Note: the PDK is modified. The flow below ran on IHP SG13G2 with a modified .lib file, in which the cells' delays, pin capacitances and power were randomly rescaled. The results are therefore not those of the original IHP SG13G2. The other PDK files (.lef, .gds, wire RC) are unchanged.

[src/rtl/float_divide.sv]
`default_nettype none
// ============================================================================
// Module   : float_divide
// Desc     : Iterative (one bit per cycle) restoring floating-point divider,
//            c = a / b, with valid/ready handshakes and IEEE special values.
//            Define FLOAT_DIVIDE_ROUND_EN for round-to-nearest-even;
//            otherwise the quotient is truncated.
// Revision : 1.0
// ============================================================================
module float_divide #(
    parameter int EXP_W = 8,
    parameter int MAN_W = 23
) (
    input  logic                 clk,
    input  logic                 rstn,
    input  logic                 in_valid,
    output logic                 in_ready,
    input  logic [EXP_W+MAN_W:0] a,
    input  logic [EXP_W+MAN_W:0] b,
    output logic                 out_valid,
    input  logic                 out_ready,
    output logic [EXP_W+MAN_W:0] c,
    output logic                 div_by_zero,
    output logic                 invalid
);
    localparam int W  = 1 + EXP_W + MAN_W;
    localparam int QW = MAN_W + 3;
    localparam int CW = $clog2(MAN_W + 4);
    localparam int EW = EXP_W + 2;
    localparam logic [EXP_W-1:0]     EXP_ONES = '1;
    localparam logic [CW-1:0]        CNT_LAST = CW'(MAN_W + 2);
    localparam logic [CW-1:0]        CNT_ONE  = CW'(1);
    localparam logic signed [EW-1:0] BIAS     = {3'b000, {(EXP_W-1){1'b1}}};
    localparam logic signed [EW-1:0] EMAX     = {2'b00, {EXP_W{1'b1}}};
    localparam logic signed [EW-1:0] E_ONE    = {{(EW-1){1'b0}}, 1'b1};

    typedef enum logic [1:0] {
        IDLE   = 2'd0,
        DIVIDE = 2'd1,
        ROUND  = 2'd2,
        DONE   = 2'd3
    } state_t;

    state_t         state_q, state_d;
    logic [W-1:0]   a_q, a_d, b_q, b_d, c_q, c_d;
    logic [QW-1:0]  rem_q, rem_d, quo_q, quo_d;
    logic [CW-1:0]  cnt_q, cnt_d;
    logic           dz_q, dz_d, inv_q, inv_d;

    logic [EXP_W-1:0] a_exp, b_exp;
    logic [MAN_W-1:0] a_man, b_man;
    logic             sign;

    assign a_exp = a_q[W-2:MAN_W];
    assign b_exp = b_q[W-2:MAN_W];
    assign a_man = a_q[MAN_W-1:0];
    assign b_man = b_q[MAN_W-1:0];
    assign sign  = a_q[W-1] ^ b_q[W-1];

    // Operand classes; subnormals count as zero
    logic a_zero, a_inf, a_nan, b_zero, b_inf, b_nan, special, nan_res;
    assign a_zero  = (a_exp == '0);
    assign b_zero  = (b_exp == '0);
    assign a_inf   = (a_exp == EXP_ONES) && (a_man == '0);
    assign b_inf   = (b_exp == EXP_ONES) && (b_man == '0);
    assign a_nan   = (a_exp == EXP_ONES) && (a_man != '0);
    assign b_nan   = (b_exp == EXP_ONES) && (b_man != '0);
    assign special = a_zero | a_inf | a_nan | b_zero | b_inf | b_nan;
    assign nan_res = a_nan | b_nan | (a_zero & b_zero) | (a_inf & b_inf);

    logic [W-1:0] spec_c;
    logic         spec_dz, spec_inv;
    always_comb begin
        spec_c   = {sign, {(W-1){1'b0}}};
        spec_dz  = 1'b0;
        spec_inv = 1'b0;
        if (nan_res) begin
            spec_c   = {1'b0, EXP_ONES, 1'b1, {(MAN_W-1){1'b0}}};
            spec_inv = 1'b1;
        end else if (a_inf | b_zero) begin
            spec_c  = {sign, EXP_ONES, {MAN_W{1'b0}}};
            spec_dz = b_zero & ~a_inf;
        end
    end

    // Remainder stays below 2*mb, so a single trial subtract per bit suffices
    logic [QW:0]   diff;
    logic          q_bit;
    logic [QW-1:0] rem_sel;
    assign diff    = {1'b0, rem_q} - {3'b000, 1'b1, b_man};
    assign q_bit   = ~diff[QW];
    assign rem_sel = q_bit ? diff[QW-1:0] : rem_q;

    logic signed [EW-1:0] e_raw, e_norm, e_fin;
    logic [MAN_W-1:0]     frac, man_rnd;
    logic                 guard, sticky, inc, carry;
    logic [W-1:0]         round_c;
    always_comb begin
        e_raw = $signed({2'b00, a_exp}) - $signed({2'b00, b_exp}) + BIAS;
        if (quo_q[QW-1]) begin
            frac   = quo_q[QW-2:2];
            guard  = quo_q[1];
            sticky = quo_q[0] | (|rem_q);
            e_norm = e_raw;
        end else begin
            frac   = quo_q[QW-3:1];
            guard  = quo_q[0];
            sticky = |rem_q;
            e_norm = e_raw - E_ONE;
        end
`ifdef FLOAT_DIVIDE_ROUND_EN
        inc = guard & (sticky | frac[0]);
`else
        inc = 1'b0;
`endif
        carry   = inc & (&frac);
        man_rnd = frac + {{(MAN_W-1){1'b0}}, inc};
        e_fin   = carry ? (e_norm + E_ONE) : e_norm;
        if (e_fin >= EMAX) begin
            round_c = {sign, EXP_ONES, {MAN_W{1'b0}}};
        end else if (e_fin[EW-1] || (e_fin == '0)) begin
            round_c = {sign, {(W-1){1'b0}}};
        end else begin
            round_c = {sign, e_fin[EXP_W-1:0], man_rnd};
        end
    end

`ifndef FLOAT_DIVIDE_ROUND_EN
    logic round_unused;
    assign round_unused = guard ^ sticky;
`endif

    always_comb begin
        state_d = state_q;
        a_d     = a_q;
        b_d     = b_q;
        rem_d   = rem_q;
        quo_d   = quo_q;
        cnt_d   = cnt_q;
        c_d     = c_q;
        dz_d    = dz_q;
        inv_d   = inv_q;
        case (state_q)
            IDLE: begin
                if (in_valid) begin
                    a_d     = a;
                    b_d     = b;
                    rem_d   = {3'b001, a[MAN_W-1:0]};
                    quo_d   = '0;
                    cnt_d   = '0;
                    state_d = DIVIDE;
                end
            end
            DIVIDE: begin
                if (special) begin
                    c_d     = spec_c;
                    dz_d    = spec_dz;
                    inv_d   = spec_inv;
                    state_d = DONE;
                end else begin
                    rem_d = rem_sel << 1;
                    quo_d = {quo_q[QW-2:0], q_bit};
                    cnt_d = cnt_q + CNT_ONE;
                    if (cnt_q == CNT_LAST) begin
                        state_d = ROUND;
                    end
                end
            end
            ROUND: begin
                c_d     = round_c;
                dz_d    = 1'b0;
                inv_d   = 1'b0;
                state_d = DONE;
            end
            DONE: begin
                if (out_ready) begin
                    state_d = IDLE;
                end
            end
            default: state_d = IDLE;
        endcase
    end

    always_ff @(posedge clk or negedge rstn) begin
        if (!rstn) begin
            state_q <= IDLE;
            a_q     <= '0;
            b_q     <= '0;
            rem_q   <= '0;
            quo_q   <= '0;
            cnt_q   <= '0;
            c_q     <= '0;
            dz_q    <= 1'b0;
            inv_q   <= 1'b0;
        end else begin
            state_q <= state_d;
            a_q     <= a_d;
            b_q     <= b_d;
            rem_q   <= rem_d;
            quo_q   <= quo_d;
            cnt_q   <= cnt_d;
            c_q     <= c_d;
            dz_q    <= dz_d;
            inv_q   <= inv_d;
        end
    end

    assign in_ready    = (state_q == IDLE);
    assign out_valid   = (state_q == DONE);
    assign c           = c_q;
    assign div_by_zero = dz_q;
    assign invalid     = inv_q;
endmodule
`default_nettype wire

[config.mk]
export PLATFORM = ihp-sg13g2
export DESIGN_NAME = float_divide
export DESIGN_NICKNAME = d
export VERILOG_FILES = /design/src/rtl/float_divide.sv
export SDC_FILE = /design/constraint.sdc
export NUM_CORES = 1
export LEC_CHECK = 0
export CAP_MARGIN = 30
export CORE_ASPECT_RATIO = 0.6
export CORE_MARGIN = 20
export CORE_UTILIZATION = 33
export DETAILED_ROUTE_END_ITERATION = 10
export DONT_BUFFER_PORTS = 1
export GPL_TIMING_DRIVEN = 0
export HOLD_SLACK_MARGIN = 0.1
export LIB_FILES = /design/modified/sg13g2_stdcell_typ_1p20V_25C.lib
export PLACE_DENSITY = 0.58
export SLEW_MARGIN = 20
export SYNTH_ARGS = -nofsm -noshare
export SYNTH_HDL_FRONTEND = slang
export SYNTH_SLANG_ARGS = --single-unit
export TNS_END_PERCENT = 1
[constraint.sdc]
create_clock -name clk -period 4.6 [get_ports clk]
set_input_delay 1.38 -clock clk [delete_from_list [all_inputs] [get_ports clk]]
set_output_delay 1.38 -clock clk [all_outputs]
set_load 0.05 [all_outputs]
[ihp-sg13g2_excerpts/config.mk]
# Some lines of ihp-sg13g2/config.mk
# The design's config.mk overrides what is set with ?=.
export DONT_USE_CELLS += \
sg13g2_lgcp_1 \
sg13g2_sighold \
sg13g2_slgcp_1 \
sg13g2_dfrbp_2
export IO_PLACER_V ?= Metal2
export IO_PLACER_H ?= Metal3
export MIN_ROUTING_LAYER    ?= Metal2
export MAX_ROUTING_LAYER    ?= Metal5
[ihp-sg13g2_excerpts/tech.lef]
# Some lines of ihp-sg13g2/lef/sg13g2_tech.lef
LAYER Metal2
  TYPE ROUTING ;
  DIRECTION VERTICAL ;
  PITCH 0.48 ;
  WIDTH 0.20 ;
END Metal2
LAYER Metal3
  TYPE ROUTING ;
  DIRECTION HORIZONTAL ;
  PITCH 0.42 ;
  WIDTH 0.20 ;
END Metal3
LAYER Metal4
  TYPE ROUTING ;
  DIRECTION VERTICAL ;
  PITCH 0.48 ;
  WIDTH 0.20 ;
END Metal4
LAYER Metal5
  TYPE ROUTING ;
  DIRECTION HORIZONTAL ;
  PITCH 0.42 ;
  WIDTH 0.20 ;
END Metal5
# Some lines of ihp-sg13g2/lef/sg13g2_stdcell.lef
SITE CoreSite
  CLASS CORE ;
  SIZE 0.48 BY 3.78 ;
END CoreSite
[ihp-sg13g2_excerpts/setRC.tcl]
# Some lines of ihp-sg13g2/setRC.tcl
# kohm/um and pF/um, for estimates until the routed wires are extracted.
set_layer_rc -layer Metal2 -resistance 2.53519E-03 -capacitance 1.69121E-04
set_layer_rc -layer Metal3 -resistance 1.54329E-03 -capacitance 1.82832E-04
set_layer_rc -layer Metal4 -resistance 6.31424E-04 -capacitance 1.66454E-04
set_layer_rc -layer Metal5 -resistance 6.84051E-04 -capacitance 8.57431E-05
set_wire_rc -signal -resistance 2.07259E-03 -capacitance 1.73072E-04
set_wire_rc -clock -resistance 2.48603E-03 -capacitance 1.44812E-04
[ihp-sg13g2_excerpts/modified/cells.lib]
/* Modified .lib (not the original IHP SG13G2 values) */
/* Excerpt of the modified library that the flow read. Cells: for some kinds of gate, the type with
   the most instances after synthesis. It also covers part of the worst setup path after layout.
   Some of that path's arcs have their delay table, with only the index points near the path's slews
   and loads. Of an arc's conditions, only those that set its delay on the path are kept. Further
   tables are examples, with their first few index points only. Everything else is left out. */
/* /design/modified/sg13g2_stdcell_typ_1p20V_25C.lib (modified) */
library (sg13g2_stdcell_typ_1p20V_25C) {
  delay_model : table_lookup;
  capacitive_load_unit (1,pf);
  leakage_power_unit : "1pW";
  time_unit : "1ns";
  voltage_unit : "1V";
  nom_voltage : 1.2;
  power_lut_template (POWER_7x7ds1) {
    variable_1 : input_transition_time;
    variable_2 : total_output_net_capacitance;
  }
  lu_table_template (TIMING_DELAY_7x7ds1) {
    variable_1 : input_net_transition;
    variable_2 : total_output_net_capacitance;
  }
  power_lut_template (passive_POWER_7x1ds1) {
    variable_1 : input_transition_time;
  }
  cell (sg13g2_a21oi_1) {
    area : 9.072;
    cell_leakage_power : 136.228;
    pin (Y) {
      direction : "output";
      function : "!((A1*A2)+B1)";
    }
    pin (A1) {
      direction : "input";
      capacitance : 0.0039181;
    }
    pin (A2) {
      direction : "input";
      capacitance : 0.00396434;
    }
    pin (B1) {
      direction : "input";
      capacitance : 0.00374178;
    }
  }
  cell (sg13g2_a221oi_1) {
    area : 14.5152;
    pin (Y) {
      direction : "output";
      function : "!((A1*A2)+(B1*B2)+C1)";
      timing () {
        related_pin : "B2";
        timing_sense : negative_unate;
        timing_type : combinational;
        when : "(A1 * !A2 * B1 * !C1)";
        cell_rise (TIMING_DELAY_7x7ds1) {
          index_1 ("0.174, 0.3294, 0.6408");
          index_2 ("0.001, 0.0234");
          values ( \
            "0.234659, 0.542868", \
            "0.283188, 0.619824", \
            "0.349777, 0.754089" \
          );
        }
      }
    }
    pin (A1) {
      direction : "input";
      capacitance : 0.00385652;
    }
    pin (A2) {
      direction : "input";
      capacitance : 0.00390321;
    }
    pin (B1) {
      direction : "input";
      capacitance : 0.00380189;
    }
    pin (B2) {
      direction : "input";
      capacitance : 0.00392677;
    }
    pin (C1) {
      direction : "input";
      capacitance : 0.00371267;
    }
  }
  cell (sg13g2_and2_1) {
    area : 9.072;
    cell_leakage_power : 165.132;
    pin (X) {
      direction : "output";
      function : "(A*B)";
    }
    pin (A) {
      direction : "input";
      capacitance : 0.00282224;
    }
    pin (B) {
      direction : "input";
      capacitance : 0.00281509;
    }
  }
  cell (sg13g2_and3_1) {
    area : 12.7008;
    pin (X) {
      direction : "output";
      function : "(A*B*C)";
      timing () {
        related_pin : "B";
        timing_sense : positive_unate;
        timing_type : combinational;
        cell_fall (TIMING_DELAY_7x7ds1) {
          index_1 ("0.174, 0.3294, 0.6408");
          index_2 ("0.001, 0.0234");
          values ( \
            "0.207891, 0.306941", \
            "0.264865, 0.370132", \
            "0.342776, 0.459922" \
          );
        }
      }
    }
    pin (A) {
      direction : "input";
      capacitance : 0.00281465;
    }
    pin (B) {
      direction : "input";
      capacitance : 0.002791;
    }
    pin (C) {
      direction : "input";
      capacitance : 0.00279995;
    }
  }
  cell (sg13g2_buf_1) {
    area : 7.2576;
    cell_leakage_power : 234.975;
    pin (X) {
      direction : "output";
      function : "A";
      timing () {
        related_pin : "A";
        timing_sense : positive_unate;
        timing_type : combinational;
        cell_rise (TIMING_DELAY_7x7ds1) {
          index_1 ("0.0186, 0.0966, 0.174, 0.3294");
          index_2 ("0.001, 0.0234, 0.039, 0.0648");
          values ( \
            "0.0467188, 0.108396, 0.149358, 0.21697", \
            "0.0779958, 0.140274, 0.181302, 0.248809", \
            "0.0975607, 0.160532, 0.201482, 0.269102", \
            "0.124934, 0.190542, 0.231415, 0.298729" \
          );
        }
      }
    }
    pin (A) {
      direction : "input";
      capacitance : 0.00228602;
    }
  }
  cell (sg13g2_dfrbpq_1) {
    area : 48.9888;
    cell_leakage_power : 612.619;
    pin (Q) {
      direction : "output";
      function : "IQ";
      timing () {
        related_pin : "CLK";
        timing_sense : non_unate;
        timing_type : rising_edge;
        cell_rise (TIMING_DELAY_7x7ds1) {
          index_1 ("0.0186, 0.0966, 0.174");
          index_2 ("0.001, 0.0234, 0.039");
          values ( \
            "0.206332, 0.292454, 0.349631", \
            "0.255926, 0.342807, 0.400137", \
            "0.289809, 0.37653, 0.433846" \
          );
        }
      }
    }
    pin (CLK) {
      direction : "input";
      capacitance : 0.00265889;
      internal_power () {
        rise_power (passive_POWER_7x1ds1) {
          index_1 ("0.0186, 0.0966");
          values ( \
            "0.00751182, 0.00724914" \
          );
        }
      }
    }
    pin (D) {
      direction : "input";
      capacitance : 0.00136284;
    }
    pin (RESET_B) {
      direction : "input";
      capacitance : 0.00488319;
    }
    ff (IQ,IQN) {
      clear : "RESET_B'";
      clocked_on : "CLK";
      next_state : "D";
    }
  }
  cell (sg13g2_inv_1) {
    area : 5.4432;
    cell_leakage_power : 81.2741;
    pin (Y) {
      direction : "output";
      function : "!(A)";
      timing () {
        related_pin : "A";
        timing_sense : negative_unate;
        timing_type : combinational;
        cell_rise (TIMING_DELAY_7x7ds1) {
          index_1 ("0.0186, 0.0966");
          index_2 ("0.001, 0.0234");
          values ( \
            "0.0318753, 0.13159", \
            "0.0617418, 0.197437" \
          );
        }
      }
    }
    pin (A) {
      direction : "input";
      capacitance : 0.00324022;
    }
  }
  cell (sg13g2_mux2_1) {
    area : 18.144;
    cell_leakage_power : 354.728;
    pin (X) {
      direction : "output";
      function : "(!S*A0)+(S*A1)";
      timing () {
        related_pin : "S";
        timing_sense : positive_unate;
        timing_type : combinational;
        when : "(!A0 * A1)";
        cell_fall (TIMING_DELAY_7x7ds1) {
          index_1 ("0.174, 0.3294");
          index_2 ("0.001, 0.0234");
          values ( \
            "0.257101, 0.365013", \
            "0.311074, 0.424395" \
          );
        }
      }
      internal_power () {
        related_pin : "S";
        rise_power (POWER_7x7ds1) {
          index_1 ("0.0186, 0.0966");
          index_2 ("0.001, 0.0234");
          values ( \
            "0.00580913, 0.00605272", \
            "0.00575068, 0.00598191" \
          );
        }
      }
    }
    pin (A0) {
      direction : "input";
      capacitance : 0.00314202;
    }
    pin (A1) {
      direction : "input";
      capacitance : 0.00325961;
    }
    pin (S) {
      direction : "input";
      capacitance : 0.00570685;
    }
  }
  cell (sg13g2_nand2_1) {
    area : 7.2576;
    cell_leakage_power : 90.9951;
    pin (Y) {
      direction : "output";
      function : "!(A*B)";
    }
    pin (A) {
      direction : "input";
      capacitance : 0.00271277;
    }
    pin (B) {
      direction : "input";
      capacitance : 0.00279943;
    }
  }
  cell (sg13g2_nand3b_1) {
    area : 12.7008;
    pin (Y) {
      direction : "output";
      function : "!(!A_N*B*C)";
      timing () {
        related_pin : "B";
        timing_sense : negative_unate;
        timing_type : combinational;
        cell_fall (TIMING_DELAY_7x7ds1) {
          index_1 ("0.0966, 0.174, 0.3294, 0.6408");
          index_2 ("0.001, 0.0234, 0.039");
          values ( \
            "0.11668, 0.325352, 0.460407", \
            "0.141143, 0.370138, 0.507682", \
            "0.174653, 0.447437, 0.595407", \
            "0.221377, 0.572514, 0.743859" \
          );
        }
      }
    }
    pin (A_N) {
      direction : "input";
      capacitance : 0.00208921;
    }
    pin (B) {
      direction : "input";
      capacitance : 0.0027947;
    }
    pin (C) {
      direction : "input";
      capacitance : 0.00281045;
    }
  }
  cell (sg13g2_nor2_1) {
    area : 7.2576;
    cell_leakage_power : 85.4112;
    pin (Y) {
      direction : "output";
      function : "!(A+B)";
      timing () {
        related_pin : "A";
        timing_sense : negative_unate;
        timing_type : combinational;
        cell_rise (TIMING_DELAY_7x7ds1) {
          index_1 ("0.0186, 0.0966");
          index_2 ("0.001, 0.0234, 0.039");
          values ( \
            "0.0629219, 0.259375, 0.394044", \
            "0.0984159, 0.30606, 0.441182" \
          );
        }
      }
    }
    pin (A) {
      direction : "input";
      capacitance : 0.00346638;
    }
    pin (B) {
      direction : "input";
      capacitance : 0.00332773;
    }
  }
  cell (sg13g2_o21ai_1) {
    area : 9.072;
    cell_leakage_power : 262.145;
    pin (Y) {
      direction : "output";
      function : "!((A1+A2)*B1)";
      timing () {
        related_pin : "A2";
        timing_sense : negative_unate;
        timing_type : combinational;
        cell_rise (TIMING_DELAY_7x7ds1) {
          index_1 ("0.0186, 0.0966");
          index_2 ("0.001, 0.0234");
          values ( \
            "0.083047, 0.307237", \
            "0.124814, 0.357829" \
          );
        }
      }
      internal_power () {
        related_pin : "B1";
        rise_power (POWER_7x7ds1) {
          index_1 ("0.0186, 0.0966, 0.174");
          index_2 ("0.001, 0.0234");
          values ( \
            "0.00200232, 0.00260952", \
            "0.00182099, 0.00233046", \
            "0.0019963, 0.00215943" \
          );
        }
      }
    }
    pin (A1) {
      direction : "input";
      capacitance : 0.003911;
    }
    pin (A2) {
      direction : "input";
      capacitance : 0.0038751;
    }
    pin (B1) {
      direction : "input";
      capacitance : 0.00372317;
    }
  }
  cell (sg13g2_or2_1) {
    area : 9.072;
    cell_leakage_power : 120.64;
    pin (X) {
      direction : "output";
      function : "(A+B)";
      timing () {
        related_pin : "A";
        timing_sense : positive_unate;
        timing_type : combinational;
        cell_rise (TIMING_DELAY_7x7ds1) {
          index_1 ("0.0186, 0.0966, 0.174");
          index_2 ("0.001, 0.0234, 0.039");
          values ( \
            "0.0879321, 0.190852, 0.258607", \
            "0.145907, 0.249644, 0.317482", \
            "0.183295, 0.288388, 0.356162" \
          );
        }
      }
    }
    pin (A) {
      direction : "input";
      capacitance : 0.00286375;
    }
    pin (B) {
      direction : "input";
      capacitance : 0.00266466;
    }
  }
  cell (sg13g2_xnor2_1) {
    area : 14.5152;
    cell_leakage_power : 428.487;
    pin (Y) {
      direction : "output";
      function : "!(A^B)";
      timing () {
        related_pin : "A";
        timing_sense : non_unate;
        timing_type : combinational;
        cell_rise (TIMING_DELAY_7x7ds1) {
          index_1 ("0.0186, 0.0966, 0.174");
          index_2 ("0.001, 0.0234");
          values ( \
            "0.0913854, 0.313177", \
            "0.137656, 0.367219", \
            "0.166399, 0.413897" \
          );
        }
      }
    }
    pin (A) {
      direction : "input";
      capacitance : 0.00730833;
    }
    pin (B) {
      direction : "input";
      capacitance : 0.0066148;
    }
  }
}
The following results are with the modified .lib, not the original.
* After elaboration in Yosys (flattened, before gate mapping)
Index checks and enable logic that the tools add are counted.
** Storage, ports and cells
- Bits in registers :: 157
- Bits in latches :: 0
- Memory bits (writable) :: 0
- Bits in read-only memories :: 0
- Output and inout bits :: 36
- Word-level logic and storage cells :: 90
- Memories kept :: 0
** Operators by class
- $add $sub $neg :: 5
- Multiply operators :: 0
- Divide/modulo/power cells :: 0
- $lt $le $gt $ge :: 1
- Eq/ne operators :: 11
- Shifts and indexed selects :: 0
- Muxes and demuxes :: 30
- Bitwise logic cells :: 15
- Reductions and logical operators :: 19
** Operators with widths (number)
- two-way mux 26 bit :: 4
- case mux 26 bit (2 select lines) :: 2
- two-way mux 31 bit :: 3
- two-way mux 32 bit :: 2
- case mux 32 bit (2 select lines) :: 1
- logical NOT 23 bit :: 2
- nonzero test 23 bit :: 2
- subtractor 26 x 24 -> 27 bit :: 1
- two-way mux 25 bit :: 1
- two-way mux 23 bit :: 1
- equality test 8 bit, second input constant :: 2
- logical NOT 8 bit :: 2
- adder 9 x 8 -> 10 bit, second input constant :: 1
- >= comparator 10 x 9 -> 1 bit, second input constant :: 1
- logical NOT 10 bit :: 1
- two-way mux 10 bit :: 1
- two-way mux 5 bit :: 2
- case mux 5 bit (2 select lines) :: 1
- subtractor 10 x 2 -> 10 bit, second input constant :: 1
- bitwise OR 1 bit :: 9
- subtractor 8 x 8 -> 9 bit :: 1
- two-way mux 2 bit :: 4
- case mux 2 bit (4 select lines) :: 1
- != test 2 bit, second input constant :: 3
- 17 further kinds :: 32

* Logic depth before layout (Yosys ltp)
- Depth after elaboration :: 9
- Gate-level depth with buffers :: 15
- Depth with buffers taken out :: 11

* Worst setup path before layout
No wires, ideal clock.
- Path kind :: register to register
- Start :: register b_q[25]
- End :: register c_q[10], in the netlist c[10]
- Arrival :: 3.176 ns
- Data required time :: 4.438 ns
- Setup slack :: 1.262 ns
- Cell stages (with the launch flop) :: 15
- Cells stage by stage :: dfrbpq_1 -> buf_8 -> xnor2_1 -> or4_1 -> or2_1 -> a22oi_1 -> mux2_1 -> or3_1 -> a221oi_1 -> a21oi_1 -> a22oi_1 -> a221oi_1 -> buf_1 -> buf_4 -> a21o_1
** On the way
- Cells in the longest elaborated chain, start to end :: 9
- Elaborated cells between the ends (all ways) :: 26
** Ends and longest elaborated chain
- start: declaration :: RTL line 45 : logic [W-1:0] a_q, a_d, b_q, b_d, c_q, c_d;
- start signal: assignment :: RTL line 188 : b_q <= '0;
- start signal: assignment :: RTL line 198 : b_q <= b_d;
- branches (longest 9 deep; another with adder 9 x 8 -> 10 bit)
- end signal: assignment :: RTL line 192 : c_q <= '0;
- end signal: assignment :: RTL line 202 : c_q <= c_d;
- end: declaration :: RTL line 45
Parallel ways; which one is timed is not known. The select of a mux whose other input is x is not followed.
A chain may end at the register's enable or synchronous reset.

* Final worst setup path
- Start :: register a_q[23]
- End :: register c_q[20], in the netlist c[20]
** On the way
- Cells in the longest elaborated chain, start to end :: 9
- Elaborated cells between the ends (all ways) :: 28
** Ends and longest elaborated chain
- start: declaration :: RTL line 45
- start signal: assignment :: RTL line 187 : a_q <= '0;
- start signal: assignment :: RTL line 197 : a_q <= a_d;
- branches (longest 9 deep; another with adder 9 x 8 -> 10 bit)
Parallel ways; which one is timed is not known. The select of a mux whose other input is x is not followed.

* Use of the excerpt's cells after synthesis
** Cells by type
- dfrbpq_1 :: number 157, area 7691.2 um^2
- o21ai_1 :: number 144, area 1306.4 um^2
- nand2_1 :: number 97, area 704.0 um^2
- buf_1 :: number 92, area 667.7 um^2
- inv_1 :: number 63, area 342.9 um^2
- nor2_1 :: number 54, area 391.9 um^2
- mux2_1 :: number 50, area 907.2 um^2
- and2_1 :: number 41, area 372.0 um^2
- a21oi_1 :: number 40, area 362.9 um^2
- xnor2_1 :: number 37, area 537.1 um^2
- a221oi_1 :: number 14, area 203.2 um^2
- or2_1 :: number 10, area 90.7 um^2
- nand3b_1 :: number 7, area 88.9 um^2
- and3_1 :: number 5, area 63.5 um^2
- other types (23) :: number 312, area 3391.8 um^2
- all cells :: number 1123, area 17121.4 um^2

* Worst setup path after layout, arc by arc
With extracted wires. A load is pins plus wire; the timer also models wire resistance, so a delay can differ from the table's value at that load.
** Start of the path
- Path kind :: register to register
- Clock arrival at the launching flip-flop :: 0.2660 ns
** Arc by arc
- dfrbpq_1 :: pins CLK->Q, transitions rise->rise, input wire delay 0.0000 ns, input transition 0.0189 ns, fanout 3, output load 0.0160 pF, cell delay 0.2640 ns
- buf_1 :: pins A->X, transitions rise->rise, input wire delay 0.0002 ns, input transition 0.0964 ns, fanout 3, output load 0.0125 pF, cell delay 0.1099 ns
- buf_1 :: pins A->X, transitions rise->rise, input wire delay 0.0001 ns, input transition 0.0570 ns, fanout 8, output load 0.0540 pF, cell delay 0.2039 ns
- nand3b_1 :: pins B->Y, transitions rise->fall, input wire delay 0.0006 ns, input transition 0.2110 ns, fanout 3, output load 0.0147 pF, cell delay 0.2954 ns
- and3_1 :: pins B->X, transitions fall->fall, input wire delay 0.0001 ns, input transition 0.2357 ns, fanout 1, output load 0.0043 pF, cell delay 0.2455 ns
- o21ai_1 :: pins A1->Y, transitions fall->rise, input wire delay 0.0000 ns, input transition 0.0514 ns, fanout 3, output load 0.0197 pF, cell delay 0.2998 ns
- a22oi_1 :: pins B2->Y, transitions rise->fall, input wire delay 0.0004 ns, input transition 0.3155 ns, fanout 1, output load 0.0072 pF, cell delay 0.2053 ns
- mux2_1 :: pins S->X, transitions fall->fall, input wire delay 0.0001 ns, input transition 0.1772 ns, fanout 2, output load 0.0084 pF, cell delay 0.2939 ns
- o21ai_1 :: pins A2->Y, transitions fall->rise, input wire delay 0.0001 ns, input transition 0.0799 ns, fanout 3, output load 0.0197 pF, cell delay 0.3082 ns
- a221oi_1 :: pins A1->Y, transitions rise->fall, input wire delay 0.0004 ns, input transition 0.3189 ns, fanout 2, output load 0.0133 pF, cell delay 0.3343 ns
- a21oi_1 :: pins A2->Y, transitions fall->rise, input wire delay 0.0002 ns, input transition 0.2509 ns, fanout 1, output load 0.0052 pF, cell delay 0.2103 ns
- a22oi_1 :: pins B1->Y, transitions rise->fall, input wire delay 0.0000 ns, input transition 0.1396 ns, fanout 2, output load 0.0109 pF, cell delay 0.1846 ns
- a221oi_1 :: pins B2->Y, transitions fall->rise, input wire delay 0.0001 ns, input transition 0.1754 ns, fanout 1, output load 0.0073 pF, cell delay 0.3223 ns
- buf_1 :: pins A->X, transitions rise->rise, input wire delay 0.0001 ns, input transition 0.2463 ns, fanout 5, output load 0.0335 pF, cell delay 0.2003 ns
- buf_4 :: pins A->X, transitions rise->rise, input wire delay 0.0013 ns, input transition 0.1344 ns, fanout 3, output load 0.0206 pF, cell delay 0.1348 ns
- buf_1 :: pins A->X, transitions rise->rise, input wire delay 0.0004 ns, input transition 0.0389 ns, fanout 8, output load 0.0430 pF, cell delay 0.1676 ns
- a21o_1 :: pins A1->X, transitions rise->rise, input wire delay 0.0006 ns, input transition 0.1693 ns, fanout 1, output load 0.0039 pF, cell delay 0.2233 ns
** At the end point
- Arrival :: 4.2743 ns
- Data required time :: 4.7050 ns
- Setup slack :: 0.4307 ns

The following results are with the modified .lib, not the original.
==> run metrics <==
Core ar. 50000 um^2; initial antenna violation count 0; Mapped Area 17100 um^2; hpwl dp roughly 34000 um; row cnt 45; H-tree depth 5; Max-slew headroom 0.656; die footprint a little over 70000 um^2; max-fanout violation count 1; MaxCap Viol Count 0; Comb pwr share 0.455; PortBufs 0; average via count per standard cell 6.73; Max clock buf depth 3; clock power share 0.224; commonest non-fill, non-tap cell in the layout dfrbpq_1; Leak around 2900 nW; setup TNS 0 ps; Post-Synthesis Cells 1123; first-pass GRT wire length 64600 um; total power 6.71 mW; Mapped Nets 1191; outcome finished with violations; commonest cells after routing, fill and taps aside 157 x dfrbpq_1, 147 x buf_1, 144 x o21ai_1; final setup fails 0; pwr/cell area between 300 and 400 nW/um^2; Pre-antenna DRT Iters 4; WL final 44200 um; clk slew on worst S/H paths 20 ps; RSZ-0062 raised after global routing no; Max Freq 0.240 GHz; WL per Instance 35.9 um; crit-path max FO 8; total track usage 0.0787; Syn. warnings 1; Tcrit/Tclk final 0.906; violated checks fanout limit; Layout area overhead 15.7%; Routed Antenna Nets 0; vias in the first global route 8602; TritonCTS Buffers 49; CP Launch Type flop; Avg Cell Area, Syn 15.2 um^2; Critical Path AT 4270 ps; hold path startpoint quo_q[0]$_DFFE_PN0P_; Pint 3.77 mW; pre-CTS setup slack 15.2 ps; worst skew pair latency ~270 ps; Max IR drop VDD approximately 4.1 mV; WP data required about 4700 ps; slowest cell delay on critical path around 330 ps; vias 8294; pins over their slew limit 0; worst flop-to-flop path endpoint c[20]$_DFFE_PN0P_; DRC errors left 0; Sw Share 0.438; Yosys cell types 37; cell repeated most along the worst path buf_1; setup skew after layout 7.16 ps; Final Hold Viols 0; wl on Metal2 19000 um; Reg2Reg Setup Slack 430 ps; gp weighted congestion between 0.4 and 0.5; Worst Setup Path Type reg -> reg; CTS root buf buf_16; R2R cell count 16; crit end category flop; layout cell share with drive strength beyond 1 0.0600; initial DRC count 433; Initial Util 0.343; Routed Metal4 length 708 um; die width 334 um; clk sink count 157; CTS tree built; Worst Hold Class reg -> reg; hold endpoint quo_q[0]$_DFFE_PN0P_; grt total ovfl 0; Die Ht 216 um; Flop pwr share 0.321; switching pwr 2.94 mW; n_taps 0; register area share after synthesis 0.449; largest net degree at the start of global routing between 150 and 200; ANT cells 0; routed wl Metal3 24500 um; Slowest-stage cell, CP a221oi_1; critical-path cell list buf_1, buf_1, nand3b_1, and3_1, o21ai_1, a22oi_1, mux2_1, o21ai_1, a221oi_1, a21oi_1, a22oi_1, a221oi_1, buf_1, buf_4, buf_1, a21o_1; Hold Slack ~410 ps; Tmin final between 4000 and 5000 ps; io pins around 100; Nets 1300; hold path depth 2; final setup margin 431 ps; Tightest Pin Transition 863 ps; Filler cells 3107; Worst path top cell family by delay compound AO/OA/AOI/OAI gates; flops & latches, synth 157; Reg-to-Reg Start a_q[23]$_DFFE_PN0P_; CP bufs+invs 5; Final Util 0.397
## area by class of cell
class / count / area [um^2] / share of cell area
Sequential cell: 157 / 7690 / 0.388
Clock buffer: 52 / 2250 / 0.114
Buffer: 99 / 813 / 0.0410
Timing Repair Buffer: 58 / 426 / 0.0215
Inverter: 65 / 357 / 0.0180
Multi-Input combinational cell: 802 / 8280 / 0.418
## metrics by stage
stage          cell area (um^2)  std cells
3_3_place_gp              17100       1123
2_1_floorplan             17100       1123
3_5_place_dp              17500       1176
6_report                  19800       1233
5_1_grt                   19800       1233
4_1_cts                   19800       1230
## state kept, by name, summed over array words and instances (netlist names)
| name | flops |
|---|---|
| a_q | 32 |
| b_q | 32 |
| c | 32 |
| cnt_q | 5 |
| div_by_zero | 1 |
| invalid | 1 |
| quo_q | 26 |
| rem_q | 26 |
| state_q | 2 |
## cell families (layout without fill, tap and decap cells)
group	after synthesis	after routing	share of synthesized area
and+or+nand+nor	432	432	0.227
AOI/OAI and AO/OA	269	269	0.159
buffers and inverters	164	274	0.0684
DFF	157	157	0.449
xor gates and xnor gates	51	51	0.0432
muxes	50	50	0.0530
## worst min-delay path, delay by kind of cell, from the launching register on
| family | cells | cell delay [ps] |
|---|---|---|
| simple gates | 1 | 60 |
| flops | 1 | 230 |
| compound gates | 1 | 60 |
## Yosys cell counts (all sizes together)
library cell,instances,area (um^2)
and4,6,87.1
a21o,40,510
o21ai,144,1310
inv,65,357
nand4,27,294
dfrbpq,157,7690
nor2b,28,254
or4,8,116
nand3,60,544
a21oi,41,377
xnor2,37,537
nand2b,37,336
a22oi,30,325
a221oi,14,203
buf,99,813
or3,8,102
and3,7,88.9
xor2,14,203
nor2,55,403
or2,10,90.7
mux2,50,907
nand2,98,715
nand3b,7,88.9
nor4,19,207
and2,42,383
nor3,20,181
## power by group through the flow
| stage | Combinational [mW] | Clock, mW | Sequential (mW) |
|---|---|---|---|
| floorplan | 2.23 | 0 | 2.08 |
| global placement | 2.87 | 0 | 2.16 |
| detailed placement | 3.00 | 0 | 2.17 |
| CTS | 3.02 | 1.52 | 2.16 |
| global route | 3.38 | 1.58 | 2.21 |
| finish | 3.05 | 1.50 | 2.16 |
## metal layers
layer,share of wire,vias up,GRT usage
Metal5,0.00027,-,0
Metal4,0.016,2,0.000467
Metal3,0.55,133,0.160
Metal2,0.43,3935,0.153
Metal1,-,4224,-
## worst max-delay path by stage
stage | startpoint | end | slack [ps] | cells past startpoint
after global placement | b_q[0]$_DFFE_PN0P_ | rem_q[18]$_DFFE_PN0P_ | 230 | 13
final | a_q[23]$_DFFE_PN0P_ | c[20]$_DFFE_PN0P_ | 430 | 16
after global routing | quo_q[25]$_DFFE_PN0P_ | c[20]$_DFFE_PN0P_ | 70 | 16
after floorplan | b_q[25]$_DFFE_PN0P_ | c[10]$_DFFE_PN0P_ | 1260 | 14
after CTS | b_q[0]$_DFFE_PN0P_ | rem_q[18]$_DFFE_PN0P_ | 100 | 16
after detailed placement | rem_q[12]$_DFFE_PN0P_ | rem_q[18]$_DFFE_PN0P_ | 20 | 17
## repair_timing
| action | in CTS | in global routing |
|---|---|---|
| setup endpoints to repair | 1 | 6 |
| setup buffers | 2 | 3 |
| pin swaps | 1 | 4 |
| hold buffers | 0 | 0 |
| gates resized for setup | 0 | 4 |
Note: power is estimated with default switching activity, not from simulation.
